==> config.mk <==
export PLATFORM = ihp-sg13g2
export DESIGN_NAME = audio_filter_ctrl
export DESIGN_NICKNAME = d
export VERILOG_FILES = /design/src/rtl/audio_filter_ctrl.sv
export SDC_FILE = /design/constraint.sdc
export NUM_CORES = 1
export LEC_CHECK = 0
export BUFFER_PORTS_ARGS = -buffer_cell sg13g2_buf_4
export CORE_MARGIN = 22
export CORE_UTILIZATION = 47
export DETAILED_ROUTE_END_ITERATION = 8
export PLACE_DENSITY_LB_ADDON = 0.1
export SLEW_MARGIN = 20
export SYNTH_ARGS = -nofsm -noshare
export SYNTH_HDL_FRONTEND = slang
export SYNTH_SLANG_ARGS = --single-unit
export TNS_END_PERCENT = 100
==> constraint.sdc <==
create_clock -name clk -period 1 [get_ports clk]
set_input_delay 0.1 -clock clk [delete_from_list [all_inputs] [get_ports clk]]
set_output_delay 0.1 -clock clk [all_outputs]
set_load 0.05 [all_outputs]
==> src/rtl/audio_filter_ctrl.sv <==
// audio_filter_ctrl: pops one stereo sample pair from the codec, drives the
// left/right FIR filters with one shared enable pulse, then pushes the
// filtered (or raw, in bypass) pair back to the codec.
// Keeps a wrapping frame counter and a sticky overrun flag. The overrun flag
// is set when a frame is dropped because the codec write side stalled.
//
// state   | meaning
// --------+-----------------------------------------------------------
// IDLE    | waiting for read_ready
// READ    | pop strobe; latch samples and bypass mode
// FILT    | filter enable; capture filtered/raw result into writedata
// WAIT_WR | waiting for write_ready, bounded by TIMEOUT cycles
// WRITE   | push strobe; bump frame counter

module audio_filter_ctrl #(
    parameter int TIMEOUT = 1024,
    parameter int CNT_W   = 16
) (
    input  logic               clk,
    input  logic               reset,
    input  logic               read_ready,
    input  logic [23:0]        readdata_left,
    input  logic [23:0]        readdata_right,
    output logic               read,
    input  logic               write_ready,
    output logic [23:0]        writedata_left,
    output logic [23:0]        writedata_right,
    output logic               write,
    output logic [23:0]        filt_in_left,
    output logic [23:0]        filt_in_right,
    output logic               filt_en,
    input  logic [23:0]        filt_out_left,
    input  logic [23:0]        filt_out_right,
    input  logic               bypass,
    input  logic               clr_overrun,
    output logic [CNT_W-1:0]   sample_count,
    output logic               overrun
);

    // The wait counter only ever needs to reach TIMEOUT-1.
    localparam int WAIT_W = (TIMEOUT > 1) ? $clog2(TIMEOUT) : 1;
    localparam logic [WAIT_W-1:0] WAIT_LAST = WAIT_W'(TIMEOUT - 1);

    typedef enum logic [2:0] {
        IDLE    = 3'd0,
        READ    = 3'd1,
        FILT    = 3'd2,
        WAIT_WR = 3'd3,
        WRITE   = 3'd4
    } state_t;

    state_t            state_q, state_d;
    logic [23:0]       filt_in_l_q, filt_in_l_d;
    logic [23:0]       filt_in_r_q, filt_in_r_d;
    logic [23:0]       wr_l_q, wr_l_d;
    logic [23:0]       wr_r_q, wr_r_d;
    logic              bypass_q, bypass_d;
    logic [WAIT_W-1:0] wait_q, wait_d;
    logic [CNT_W-1:0]  count_q, count_d;
    logic              overrun_q, overrun_d;
    logic              timeout;

    // State and datapath registers with synchronous reset.
    always_ff @(posedge clk) begin
        if (reset) begin
            state_q     <= IDLE;
            filt_in_l_q <= '0;
            filt_in_r_q <= '0;
            wr_l_q      <= '0;
            wr_r_q      <= '0;
            bypass_q    <= 1'b0;
            wait_q      <= '0;
            count_q     <= '0;
            overrun_q   <= 1'b0;
        end else begin
            state_q     <= state_d;
            filt_in_l_q <= filt_in_l_d;
            filt_in_r_q <= filt_in_r_d;
            wr_l_q      <= wr_l_d;
            wr_r_q      <= wr_r_d;
            bypass_q    <= bypass_d;
            wait_q      <= wait_d;
            count_q     <= count_d;
            overrun_q   <= overrun_d;
        end
    end

    // Next-state, datapath updates and Moore strobes.
    always_comb begin
        state_d     = state_q;
        filt_in_l_d = filt_in_l_q;
        filt_in_r_d = filt_in_r_q;
        wr_l_d      = wr_l_q;
        wr_r_d      = wr_r_q;
        bypass_d    = bypass_q;
        wait_d      = wait_q;
        count_d     = count_q;
        timeout     = 1'b0;
        read        = 1'b0;
        filt_en     = 1'b0;
        write       = 1'b0;

        unique case (state_q)
            IDLE: begin
                if (read_ready) state_d = READ;
            end
            READ: begin
                read        = 1'b1;
                filt_in_l_d = readdata_left;
                filt_in_r_d = readdata_right;
                bypass_d    = bypass;
                state_d     = FILT;
            end
            FILT: begin
                filt_en = 1'b1;
                wr_l_d  = bypass_q ? filt_in_l_q : filt_out_left;
                wr_r_d  = bypass_q ? filt_in_r_q : filt_out_right;
                wait_d  = '0;
                state_d = WAIT_WR;
            end
            WAIT_WR: begin
                // A write that becomes possible on the final wait cycle still wins.
                if (write_ready) begin
                    state_d = WRITE;
                end else if (wait_q == WAIT_LAST) begin
                    timeout = 1'b1;
                    state_d = IDLE;
                end else begin
                    wait_d = wait_q + WAIT_W'(1);
                end
            end
            WRITE: begin
                write   = 1'b1;
                count_d = count_q + CNT_W'(1);
                state_d = IDLE;
            end
            default: state_d = IDLE;
        endcase

        // Set has priority over clear so a drop is never lost.
        overrun_d = overrun_q;
        if (clr_overrun) overrun_d = 1'b0;
        if (timeout)     overrun_d = 1'b1;
    end

    assign filt_in_left    = filt_in_l_q;
    assign filt_in_right   = filt_in_r_q;
    assign writedata_left  = wr_l_q;
    assign writedata_right = wr_r_q;
    assign sample_count    = count_q;
    assign overrun         = overrun_q;

endmodule

==> key figures, run 1 <==
Power and ir drop
  – Max VDD drop: around 8.8 mV
  – P per Cell Area: between 800 and 900 mW/mm²
  – Tot Pwr: between 15 and 20 mW
  – LEAKAGE: roughly 440 nW

Critical path
  – Reg2reg end: wait_q[6]
  – Crit path required time: approximately 0.90 ns
  – CP endpoint kind: output pin
  – Crit path to: filt_en
  – Data arrival, critical path: roughly 1.1 ns
  – CP Launch Point: state_q[0]
  – Worst setup SP type: flip-flop
  – Critical path type: reg -> out
  – FF-to-FF path depth: 7
  – Reg2reg setup slack: -0.16 ns
  – CP max FO: 4
  – R2R Path Start: state_q[1]

Finish
  – Fin nets: between 1,000 and 1,500
  – Fill cell count: between 700 and 800
  – Final core occ: ~86%
  – Area grow syn2layout: 77.5%
  – Non-filler cells, final: approximately 1,200
  – # diodes: 0
  – Cell area after layout: between 0.015 and 0.02 mm²
  – Share of cells above drive strength 1: approximately two fifths

Timing
  – Final Max Slew Viols: 0
  – Setup tns final: -6.77 ns
  – RSZ-0062 raised after global routing: yes
  – Final Critical Period: 1.17 ns
  – Final setup fails: 93
  – Final worst setup slack: -0.174 ns
  – Worst clock skew: 0.00509 ns
  – Final hold vios: 0
  – Worst hold margin: roughly 0.025 ns
  – Worst Tran Pin Value: 0.252 ns
  – Worst slew margin: between 80% and 90%
  – Max-fanout violation count: 1
  – Final worst-path cycle share: 117%
  – Max Fclk: roughly 850 MHz

CTS
  – Longest Clk Path Bufs: 3
  – CTS tree: done
  – H-tree Lvls: 5
  – Clk root buf: buf_8
  – Clk sinks: between 100 and 150
  – Worst-skew pair later-pin latency: ~0.37 ns
  – Num CTS Buffers: 49
  – Clk slew on worst S/H paths: approximately 0.02 ns

Global route
  – Largest net degree at the start of global routing: 17
  – Gr usage total: a little over a tenth
  – GRT overflow: 0
  – Initial antenna violation count: 0
  – Vias in the first global route: ~6,400
  – First-pass GRT wire length: ~47 mm

Placement
  – DPL Wire Length: around 23 mm
  – GP Congestion: 0.576
  – # placed instances: between 1,000 and 1,500
  – Placement Setup Slack: -0.121 ns
  – PortBufs: between 200 and 250
  – Placed cell area: 0.0159 mm²

Logic synthesis
  – Post-Synthesis Cells: between 600 and 700
  – Synthesized flop and latch total: between 100 and 150
  – Register area share after synthesis: 55.4%
  – Mapped cell area: ~0.011 mm²
  – Ys Warns: 1
  – Unique masters post-synth: 33
  – Syn Area/Cell: approximately 17 µm²

Route
  – Post-route ant nets: 0
  – Post-route DRC violation count: 0
  – Wire per inst: roughly 28 µm
  – Vias/cell: 5.41
  – Drt total wl: ~33 mm
  – DR iter-0 viols: a little under 500
  – Drt first pass iters: 5
  – Routed vias: 6,405

Die
  – Site Rows: 40
  – Tap Cells: 0
  – Die Wd: ~200 µm
  – Die area: about 0.04 mm²
  – IO Pins: between 200 and 250
  – Initial Utilization: roughly half
  – Core Box Area: 0.0233 mm²
  – Die Y: ~200 µm

Status
  – Failing checks: fanout limit, setup timing
  – Status: finished with violations

Run
  – Number of max-cap violations: 0

Worst hold path
  – Min-delay worst type: in -> reg
-- cell type report --
cell class | instances | area (µm²) | area share (%)
Inverter | 11 | 67.1 | 0.337
Sequential cell | 127 | 6250 | 31.3
Clock inverter | 1 | 5.44 | 0.0273
Clock buffer | 52 | 1530 | 7.65
Timing Repair Buffer | 403 | 6160 | 30.9
Multi-Input combinational cell | 464 | 5010 | 25.1
Tie cell | 127 | 922 | 4.62
-- cell families (layout without fill, tap and decap cells) --
family	after synthesis	in the layout	share of synthesized area, %
other	1	127	0.0646
buffers and inverters	60	467	5.01
muxes	54	54	8.72
and+or+nand+nor	331	331	24.0
xor gates and xnor gates	8	8	1.03
DFF	127	127	55.4
AOI/OAI and AO/OA	71	71	5.78
-- critical path: stages (launching register included) --
cell	delay (ns)
dfrbpq_2	0.20
buf_1	0.09
nor2_2	0.08
nand2_2	0.09
inv_4	0.05
buf_16	0.07
buf_16	0.07
buf_16	0.07
-- cells in the final DEF, fill, tap and decap left out, drive strengths merged --
master | synthesis | final
or4 | 2 | 2
xor2 | 4 | 4
dfrbpq | 127 | 127
tiehi | 1 | 127
xnor2 | 4 | 4
inv | 11 | 12
and3 | 1 | 1
dlygate4sd3 | 0 | 55
nor2b | 9 | 9
nand4 | 7 | 7
a22oi | 1 | 1
or3 | 5 | 5
nor3 | 60 | 60
nor2 | 114 | 114
nand2b | 2 | 2
nor4 | 4 | 4
buf | 49 | 400
and2 | 7 | 7
mux2 | 54 | 54
nand3b | 2 | 2
or2 | 3 | 3
nand2 | 106 | 106
a21o | 1 | 1
o21ai | 9 | 9
a21oi | 60 | 60
nand3 | 7 | 7
and4 | 2 | 2
-- layer usage --
layer	up-vias	wire length (µm)	share of wire (%)	global-route usage (%)
Metal5	-	3	0.0090	0
Metal4	2	1390	4.2	0.261
Metal3	213	13100	39	15.1
Metal2	2976	18800	56	28.4
Metal1	3214	-	-	-
-- Yosys cell counts --
cell type / number / area share [%]
nor4_1: 3 / 0.29
nor3_1: 59 / 4.8
tiehi: 1 / 0.065
buf_2: 15 / 1.2
and3_1: 1 / 0.11
nor4_2: 1 / 0.19
a21o_1: 1 / 0.11
xor2_1: 4 / 0.52
inv_2: 2 / 0.13
nor2_1: 113 / 7.3
nor2b_1: 9 / 0.73
mux2_1: 54 / 8.7
inv_1: 9 / 0.44
buf_8: 4 / 0.84
nand4_1: 7 / 0.68
a21oi_1: 60 / 4.8
nor3_2: 1 / 0.15
buf_4: 7 / 0.90
or4_1: 2 / 0.26
or3_1: 5 / 0.57
and4_1: 2 / 0.26
nand3_1: 7 / 0.57
dfrbpq_1: 127 / 55
nor2_2: 1 / 0.097
buf_1: 23 / 1.5
nand2b_1: 2 / 0.16
nand2_1: 106 / 6.8
o21ai_1: 9 / 0.73
a22oi_1: 1 / 0.097
nand3b_1: 2 / 0.23
or2_1: 3 / 0.24
and2_1: 7 / 0.57
xnor2_1: 4 / 0.52
-- sequential cells by signal (all words and copies together), names as in the netlist --
name             count
sample_count        16
filt_in_right       24
bypass_q             1
writedata_left      24
writedata_right     24
state_q              3
overrun              1
filt_in_left        24
wait_q              10
-- power breakdown --
| group | switching, mW | internal [mW] | total, mW |
|---|---|---|---|
| clock | 1.92 | 4.77 | 6.69 |
| sequential | 0.157 | 7.31 | 7.46 |
| combinational | 1.37 | 1.35 | 2.73 |
| total | 3.45 | 13.4 | 16.9 |
-- how the worst min path moves through the flow --
stage | from | end | slack [ns] | depth (start not counted)
final | filt_out_left[1] | writedata_left[1] | 0.02 | 4
after global routing | filt_out_left[1] | writedata_left[1] | 0.001 | 4
after CTS | filt_out_left[2] | writedata_left[2] | 0.001 | 4
after detailed placement | readdata_right[8] | filt_in_right[8] | 0.27 | 3
after global placement | readdata_right[14] | filt_in_right[14] | 0.27 | 3
after floorplan | bypass | bypass_q | 0.21 | 2
-- repair_timing --
| item | CTS | global route |
|---|---|---|
| pin swaps | 23 | 53 |
| cloned | 0 | 0 |
| hold buffers | 55 | 0 |
| hold endpoints to repair | 57 | 0 |
| setup endpoints to repair | 87 | 112 |
| setup buffers | 26 | 18 |
| resized for setup | 50 | 160 |
No activity file was read; power rests on OpenSTA's default activity.
==> run 2, diff against run 1 <==
Settings changed: ABC_AREA set to 1, CORE_UTILIZATION 47 to 46.
==> run 2 against run 1 <==
  * The flow still finishes with violations (fanout limit, setup timing)
  * Clock skew about the same
  * Worst hold slack got worse by 0.0035 ns
  * Sequential share of layout area rose by 0.99 points
  * Critical path depth increased by 4
  * Setup slack worse by 0.22 ns
  * Critical path type is now reg -> reg
  * Critical endpoint is now wait_q[8]
  * Synthesized cell count grew 4.0%
  * Count of clock-buffer cells in the layout decreased by 2
  * Utilization decreased by 1.7 points
  * Die area down 2.0%
==> key figures, run 2 <==
Status
  – Status: finished with violations (unchanged)
  – Failing checks: fanout limit, setup timing (unchanged)

CTS
  – Clk slew on worst S/H paths: 0.02 ns (about the same)
  – Longest Clk Path Bufs: 3 (unchanged)
  – H-tree Lvls: 5 (unchanged)
  – Clk sinks: 127 (unchanged)
  – Num CTS Buffers: 49 (unchanged)
  – CTS tree: done (unchanged)
  – Worst-skew pair later-pin latency: 0.36 ns (was 0.37 ns)
  – Clk root buf: buf_8 (unchanged)

Logic synthesis
  – Post-Synthesis Cells: 678 (was 652)
  – Ys Warns: 1 (unchanged)
  – Count leader, synth: o21ai_1 (was dfrbpq_1)
  – Post-synth top area cell: dfrbpq_1 (unchanged)
  – Unique masters post-synth: 21 (was 33)
  – Commonest register cell after synthesis: dfrbpq_1 (unchanged)
  – Synthesized flop and latch total: 127 (unchanged)
  – Commonest cells post-synth: o21ai_1 (140), dfrbpq_1 (127), a21oi_1 (116), inv_1 (109), nand2_1 (46) (was dfrbpq_1 (127), nor2_1 (113), nand2_1 (106), a21oi_1 (60), nor3_1 (59))
  – Syn Area/Cell: 15.8 µm² (was 17.2 µm²)
  – Largest cells by area after synthesis: dfrbpq_1 (58%), o21ai_1 (12%), a21oi_1 (9.8%) (was dfrbpq_1 (55%), mux2_1 (8.7%), nor2_1 (7.3%))
  – Mapped cell area: 0.0107 mm² (was 0.0112 mm²)
  – Register area share after synthesis: 58.1% (was 55.4%)
  – Synth top area share: 58.1% (was 55.4%)

Power and ir drop
  – P per Cell Area: 884 mW/mm² (was 846 mW/mm²)
  – LEAKAGE: 450 nW (was 445 nW)
  – Tot Pwr: 17.0 mW (was 16.9 mW)
  – Max VDD drop: 26.8 mV (was 8.80 mV)

Placement
  – DPL Wire Length: 22.1 mm (was 23.3 mm)
  – PortBufs: 217 (unchanged)
  – GP Congestion: 0.592 (was 0.576)
  – # placed instances: 1,110 (was 1,044)
  – Placement Setup Slack: -0.366 ns (was -0.121 ns)

Critical path
  – Critical path buffers and inverters: 1 (was 5)
  – CP dominant cell by count: nand2_2 (was buf_16)
  – Levels on crit path: 11 (was 7)
  – Critical path type: reg -> reg (was reg -> out)
  – Worst path max stage delay: 0.19 ns (was 0.20 ns)
  – Worst setup SP type: flip-flop (unchanged)
  – Crit path cell chain: nand3_1, nor3_2, nand2_2, nor3_2, nand2_2, o21ai_1, nand2_2, buf_8, nand3b_1, nand2_2, a21oi_2 (was buf_1, nor2_2, nand2_2, inv_4, buf_16, buf_16, buf_16)
  – R2R Path Start: wait_q[2] (was state_q[1])
  – Data arrival, critical path: 1.63 ns (was 1.07 ns)
  – Crit-path leading delay family: simple AND/OR/NAND/NOR gates (was buffers and inverters)
  – Crit path required time: 1.24 ns (was 0.90 ns)
  – CP endpoint kind: flip-flop (was output pin)
  – CP Launch Point: wait_q[2] (was state_q[0])
  – FF-to-FF path depth: 11 (was 7)
  – CP max FO: 3 (was 4)
  – Reg2reg setup slack: -0.39 ns (was -0.16 ns)
  – Reg2reg end: wait_q[8] (was wait_q[6])
  – Crit-path slowest cell: dfrbpq_1 (was dfrbpq_2)

Global route
  – Initial antenna violation count: 0 (unchanged)
  – GRT overflow: 0 (unchanged)
  – Gr usage total: 10.8% (was 10.6%)
  – Layer with the highest usage: Metal2 (unchanged)
  – First-pass GRT wire length: 47.1 mm (was 46.7 mm)
  – Metal4 usage: 0.726% (was 0.261%)
  – Vias in the first global route: 6,713 (was 6,420)
  – GR Layer Usage Metal2: 28.8% (was 28.4%)
  – Largest net degree at the start of global routing: 17 (unchanged)
  – Metal3 Usage GRT: 15.3% (was 15.1%)

Die
  – Core Box Area: 0.0230 mm² (was 0.0233 mm²)
  – Initial Utilization: 46.5% (was 48.2%)
  – Die area: 0.0386 mm² (was 0.0394 mm²)
  – Die Y: 197 µm (was 199 µm)
  – Tap Cells: 0 (unchanged)
  – Site Rows: 40 (unchanged)
  – IO Pins: 218 (unchanged)
  – Die Wd: 197 µm (was 199 µm)

Timing
  – Max Fclk: 718 MHz (was 852 MHz)
  – Worst Tran Pin Value: 0.213 ns (was 0.252 ns)
  – Final Critical Period: 1.39 ns (was 1.17 ns)
  – Max-fanout violation count: 1 (unchanged)
  – Worst clock skew: 0.00556 ns (was 0.00509 ns)
  – Final hold vios: 0 (unchanged)
  – Final worst-path cycle share: 139% (was 117%)
  – RSZ-0062 raised after global routing: yes (unchanged)
  – Worst hold margin: 0.0213 ns (was 0.0248 ns)
  – Final setup fails: 102 (was 93)
  – Setup tns final: -10.95 ns (was -6.77 ns)
  – Worst slew margin: 91.5% (was 89.9%)
  – Final worst setup slack: -0.393 ns (was -0.174 ns)
  – Final Max Slew Viols: 0 (unchanged)

Route
  – Wire per inst: 24.9 µm (was 28.1 µm)
  – Post-route DRC violation count: 0 (unchanged)
  – Post-route ant nets: 0 (unchanged)
  – Drt total wl: 31.0 mm (was 33.3 mm)
  – DR iter-0 viols: 360 (was 486)
  – Routed vias: 6,445 (was 6,405)
  – Vias/cell: 5.18 (was 5.41)
  – Drt first pass iters: 5 (unchanged)

Finish
  – Fill cell count: 810 (was 734)
  – # diodes: 0 (unchanged)
  – Area grow syn2layout: 80.1% (was 77.5%)
  – Commonest cells after routing, fill and taps aside: buf_4 (221), o21ai_1 (140), tiehi (127), dfrbpq_1 (119), a21oi_1 (110) (was buf_4 (223), tiehi (127), dfrbpq_1 (112), nor2_1 (95), nand2_1 (75))
  – Commonest non-fill, non-tap cell in the layout: buf_4 (unchanged)
  – Non-filler cells, final: 1,245 (was 1,185)
  – Fin nets: 1,347 (was 1,285)
  – Share of cells above drive strength 1: 32.0% (was 40.3%)

Worst hold path
  – Worst Hold Path EP: writedata_right[22] (was writedata_left[1])
  – Min-delay worst type: in -> reg (unchanged)
  – Worst hold start: filt_out_right[22] (was filt_out_left[1])
  – Hold depth: 5 (was 4)

Run
  – Number of max-cap violations: 0 (unchanged)
## run 2: changes by cell type in the layout (fill, tap and decap cells not counted), moves of 8 or more
cell and delta:
a21oi_1 +77, a21oi_2 -20, buf_1 +29, dlygate4sd3_1 +8, inv_1 +93, mux2_1 -54
nand2_1 -31, nand2_2 -23, nor2_1 -78, nor3_1 -17, nor3_2 -16, o21ai_1 +131
## run 2: cells by family after synthesis
logic type | after synthesis | share of synthesized area, %
AO/OA/AOI/OAI | 257 | 21.8
buffers and inverters | 155 | 8.69
flip-flops | 127 | 58.1
other | 1 | 0.0678
AND/OR/NAND/NOR | 138 | 11.3
## run 2: cell type report
cell class              count  area [µm²]  share of cell area, %
repair buffers            435        6310                   32.7
flip-flops and latches    127        6240                   32.3
multi-input cells         395        3680                   19.1
clock buffers              50        1510                   7.83
tie cells                 127         922                   4.78
inverters                 110         631                   3.27
clock inverters             1        5.44                 0.0282
## run 2: stage by stage
step           cell area, µm²  util, %
2_1_floorplan           11700        -
3_5_place_dp            15900     69.0
5_1_grt                 19300     83.8
3_3_place_gp            15900     69.0
4_1_cts                 19100     83.0
6_report                19300     83.8
## run 2: worst max path at each step
stage,end,slack [ns]
2_1_floorplan,sample_count[13],-0.42
3_3_place_gp,sample_count[15],-0.25
3_5_place_dp,sample_count[15],-0.37
4_1_cts,sample_count[14],-0.34
5_1_grt,wait_q[8],-0.51
6_report,wait_q[8],-0.39
## run 2: worst reg2reg max path: stages, from the launching register on
cell and delay (ns):
dfrbpq_1 0.19, nand3_1 0.14, nor3_2 0.14, nand2_2 0.08
nor3_2 0.10, nand2_2 0.06, o21ai_1 0.16, nand2_2 0.12
buf_8 0.11, nand3b_1 0.07, nand2_2 0.06, a21oi_2 0.05
## run 2: where the power goes
part	total (mW)	switching, mW	internal [mW]
combinational	2.85	1.55	1.31
sequential	7.55	0.146	7.40
clock	6.64	1.90	4.74
## run 2: per-layer routing
layer / wire length (µm) / part of all wire, %
Metal4: 1470 / 4.8
Metal3: 12300 / 40
Metal5: 59 / 0.19
Metal2: 17200 / 56
## run 2: what timing repair did
item,4_1_cts,5_1_grt
endpoints found under the setup margin,117,118
resized for setup,73,34
hold buffers,63,0
setup buffers,16,11
hold endpoints to repair,63,0
pin swaps,13,38
==> run 3, diff against run 2 <==
Settings changed: REMOVE_ABC_BUFFERS set to 1.
==> run 3 against run 2 <==
  * The run still ends with fanout limit, setup timing unresolved
  * Critical path depth is the same
  * Via count shrank 4.3%
  * Power shrank 1.7%
  * Count of clock-buffer cells in the layout shrank 1
  * Critical path type unchanged
  * Critical endpoint is now sample_count[15]
  * Largest cell class is now sequential cells
  * Largest power group unchanged
  * Highest routed layer is now Metal4
==> key figures, run 3 (same netlist as run 2, synthesis figures left out) <==
Timing
  – Setup tns final: -9.93 ns (was -10.95 ns)
  – Worst Tran Pin Value: 0.190 ns (was 0.213 ns)
  – Final Critical Period: 1.38 ns (was 1.39 ns)
  – Final worst-path cycle share: 138% (was 139%)
  – Final worst setup slack: -0.376 ns (was -0.393 ns)
  – Max Fclk: 727 MHz (was 718 MHz)
  – Final setup fails: 80 (was 102)
  – Max-fanout violation count: 1 (unchanged)
  – Worst clock skew: 0.00531 ns (was 0.00556 ns)
  – Final Max Slew Viols: 0 (unchanged)
  – Final hold vios: 0 (unchanged)
  – RSZ-0062 raised after global routing: yes (unchanged)
  – Worst slew margin: 92.4% (was 91.5%)
  – Worst hold margin: 0.0116 ns (was 0.0213 ns)

Critical path
  – Crit path cell chain: nor2_2, nand2_2, nor2_2, nand4_1, nor3_2, nand4_1, buf_2, nor3_2, nand2_1, nand2b_1, nor2b_1 (was nand3_1, nor3_2, nand2_2, nor3_2, nand2_2, o21ai_1, nand2_2, buf_8, nand3b_1, nand2_2, a21oi_2)
  – CP endpoint kind: flip-flop (unchanged)
  – Worst path max stage delay: 0.18 ns (was 0.19 ns)
  – Crit path required time: 1.24 ns (about the same)
  – Crit-path slowest cell: dfrbpq_1 (unchanged)
  – Worst setup SP type: flip-flop (unchanged)
  – Data arrival, critical path: 1.61 ns (was 1.63 ns)
  – Critical path type: reg -> reg (unchanged)
  – CP max FO: 3 (unchanged)

Global route
  – Largest net degree at the start of global routing: 17 (unchanged)
  – First-pass GRT wire length: 45.1 mm (was 47.1 mm)
  – Gr usage total: 10.3% (was 10.8%)
  – Initial antenna violation count: 0 (unchanged)
  – Vias in the first global route: 6,465 (was 6,713)
  – GRT overflow: 0 (unchanged)

Route
  – Drt first pass iters: 4 (was 5)
  – Metal2 wire length: 17.0 mm (was 17.2 mm)
  – DR WL Metal4: 915 µm (was 1.47 mm)
  – DR iter-0 viols: 271 (was 360)
  – Post-route ant nets: 0 (unchanged)
  – Wire per inst: 24.1 µm (was 24.9 µm)
  – Vias/cell: 5.01 (was 5.18)
  – Routed vias: 6,170 (was 6,445)
  – Drt total wl: 29.7 mm (was 31.0 mm)
  – DR WL Metal3: 11.8 mm (was 12.3 mm)
  – Post-route DRC violation count: 0 (unchanged)

Placement
  – DPL Wire Length: 22.0 mm (was 22.1 mm)
  – # placed instances: 1,103 (was 1,110)
  – GP Congestion: 0.595 (was 0.592)
  – PortBufs: 217 (unchanged)
  – Placement Setup Slack: -0.309 ns (was -0.366 ns)

Finish
  – Fill cell count: 928 (was 810)
  – Share of cells above drive strength 1: 31.2% (was 32.0%)
  – Fin nets: 1,335 (was 1,347)
  – Final core occ: 80.9% (was 83.8%)
  – Commonest cells after routing, fill and taps aside: buf_4 (231), o21ai_1 (140), tiehi (127), dfrbpq_1 (126), a21oi_1 (112) (was buf_4 (221), o21ai_1 (140), tiehi (127), dfrbpq_1 (119), a21oi_1 (110))
  – Non-filler cells, final: 1,232 (was 1,245)
  – # diodes: 0 (unchanged)
  – Commonest non-fill, non-tap cell in the layout: buf_4 (unchanged)
  – Area grow syn2layout: 73.9% (was 80.1%)

Status
  – Failing checks: fanout limit, setup timing (unchanged)
  – Status: finished with violations (unchanged)

Power and ir drop
  – Max VDD drop: 23.2 mV (was 26.8 mV)
  – P per Cell Area: 900 mW/mm² (was 884 mW/mm²)
  – LEAKAGE: 458 nW (was 450 nW)

Die
  – Die area: 0.0386 mm² (unchanged)
  – Die Wd: 197 µm (unchanged)
  – Tap Cells: 0 (unchanged)
  – Site Rows: 40 (unchanged)
  – Die Y: 197 µm (unchanged)
  – Core Box Area: 0.0230 mm² (unchanged)
  – Initial Utilization: 46.5% (unchanged)
  – IO Pins: 218 (unchanged)

CTS
  – H-tree Lvls: 5 (unchanged)
  – Worst-skew pair later-pin latency: 0.37 ns (was 0.36 ns)
  – CTS tree: done (unchanged)
  – Num CTS Buffers: 49 (unchanged)
  – Clk slew on worst S/H paths: 0.02 ns (about the same)
  – Clk sinks: 127 (unchanged)
  – Clk root buf: buf_8 (unchanged)
  – Longest Clk Path Bufs: 3 (unchanged)

Worst hold path
  – Min-delay worst type: in -> reg (unchanged)

Run
  – Number of max-cap violations: 0 (unchanged)
## run 3: cell count changes in the layout (fill, tap and decap cells not counted), moves of 7 or more
cell / delta
buf_8: -14
buf_16: -11
buf_4: +10
buf_2: +9
buf_1: -7
dfrbpq_1: +7
dfrbpq_2: -7
## run 3: routing by layer
layer / GRT usage [%] / share of wire, % / vias up
Metal1: - / - / 3319
Metal2: 27.9 / 57 / 2736
Metal3: 14.8 / 40 / 115
Metal4: 0 / 3.1 / 0
Metal5: 0 / 0 / -
## run 3: report_power, final
group / internal (mW) / switching, mW
Combinational: 1.11 / 1.49
Sequential: 7.40 / 0.143
Clock: 4.73 / 1.88
## run 3: final timing paths
path	from	endpoint	depth (start not counted)	slack, ns
max	state_q[1]	sample_count[15]	11	-0.38
max reg2reg	state_q[1]	sample_count[15]	11	-0.38
min reg2reg	writedata_right[19]	writedata_right[19]	2	0.28
min	filt_out_right[2]	writedata_right[2]	4	0.01
## run 3: layout make-up
| cell class | instances | area [µm²] | area share [%] |
|---|---|---|---|
| clock buffer | 49 | 1500 | 8.08 |
| clock inverter | 1 | 5.44 | 0.0292 |
| inverter | 110 | 630 | 3.38 |
| multi-input combinational | 395 | 3670 | 19.7 |
| sequential | 127 | 6220 | 33.4 |
| tie | 127 | 922 | 4.95 |
| timing repair buffer | 423 | 5660 | 30.4 |
## run 3: repair_timing
action                                  CTS  global route
resized for setup                        42            26
hold buffers                             63             0
setup buffers                            18            12
endpoints found under the setup margin  109           123
endpoints found under the hold margin    67             0
pin swaps                                 6            13
## run 3: metrics by stage
step	total power, mW	instance area (µm²)
6_report	16.8	18600
5_1_grt	17.3	18600
4_1_cts	16.8	18500
3_5_place_dp	9.92	15700
3_3_place_gp	9.88	15600
2_1_floorplan	8.79	11300
## run 3: critical path, delay by kind of cell, from the launching register on
family	cells	cell delay [ns]
buffers and inverters	1	0.12
flip-flops	1	0.18
AND/OR/NAND/NOR	10	0.95
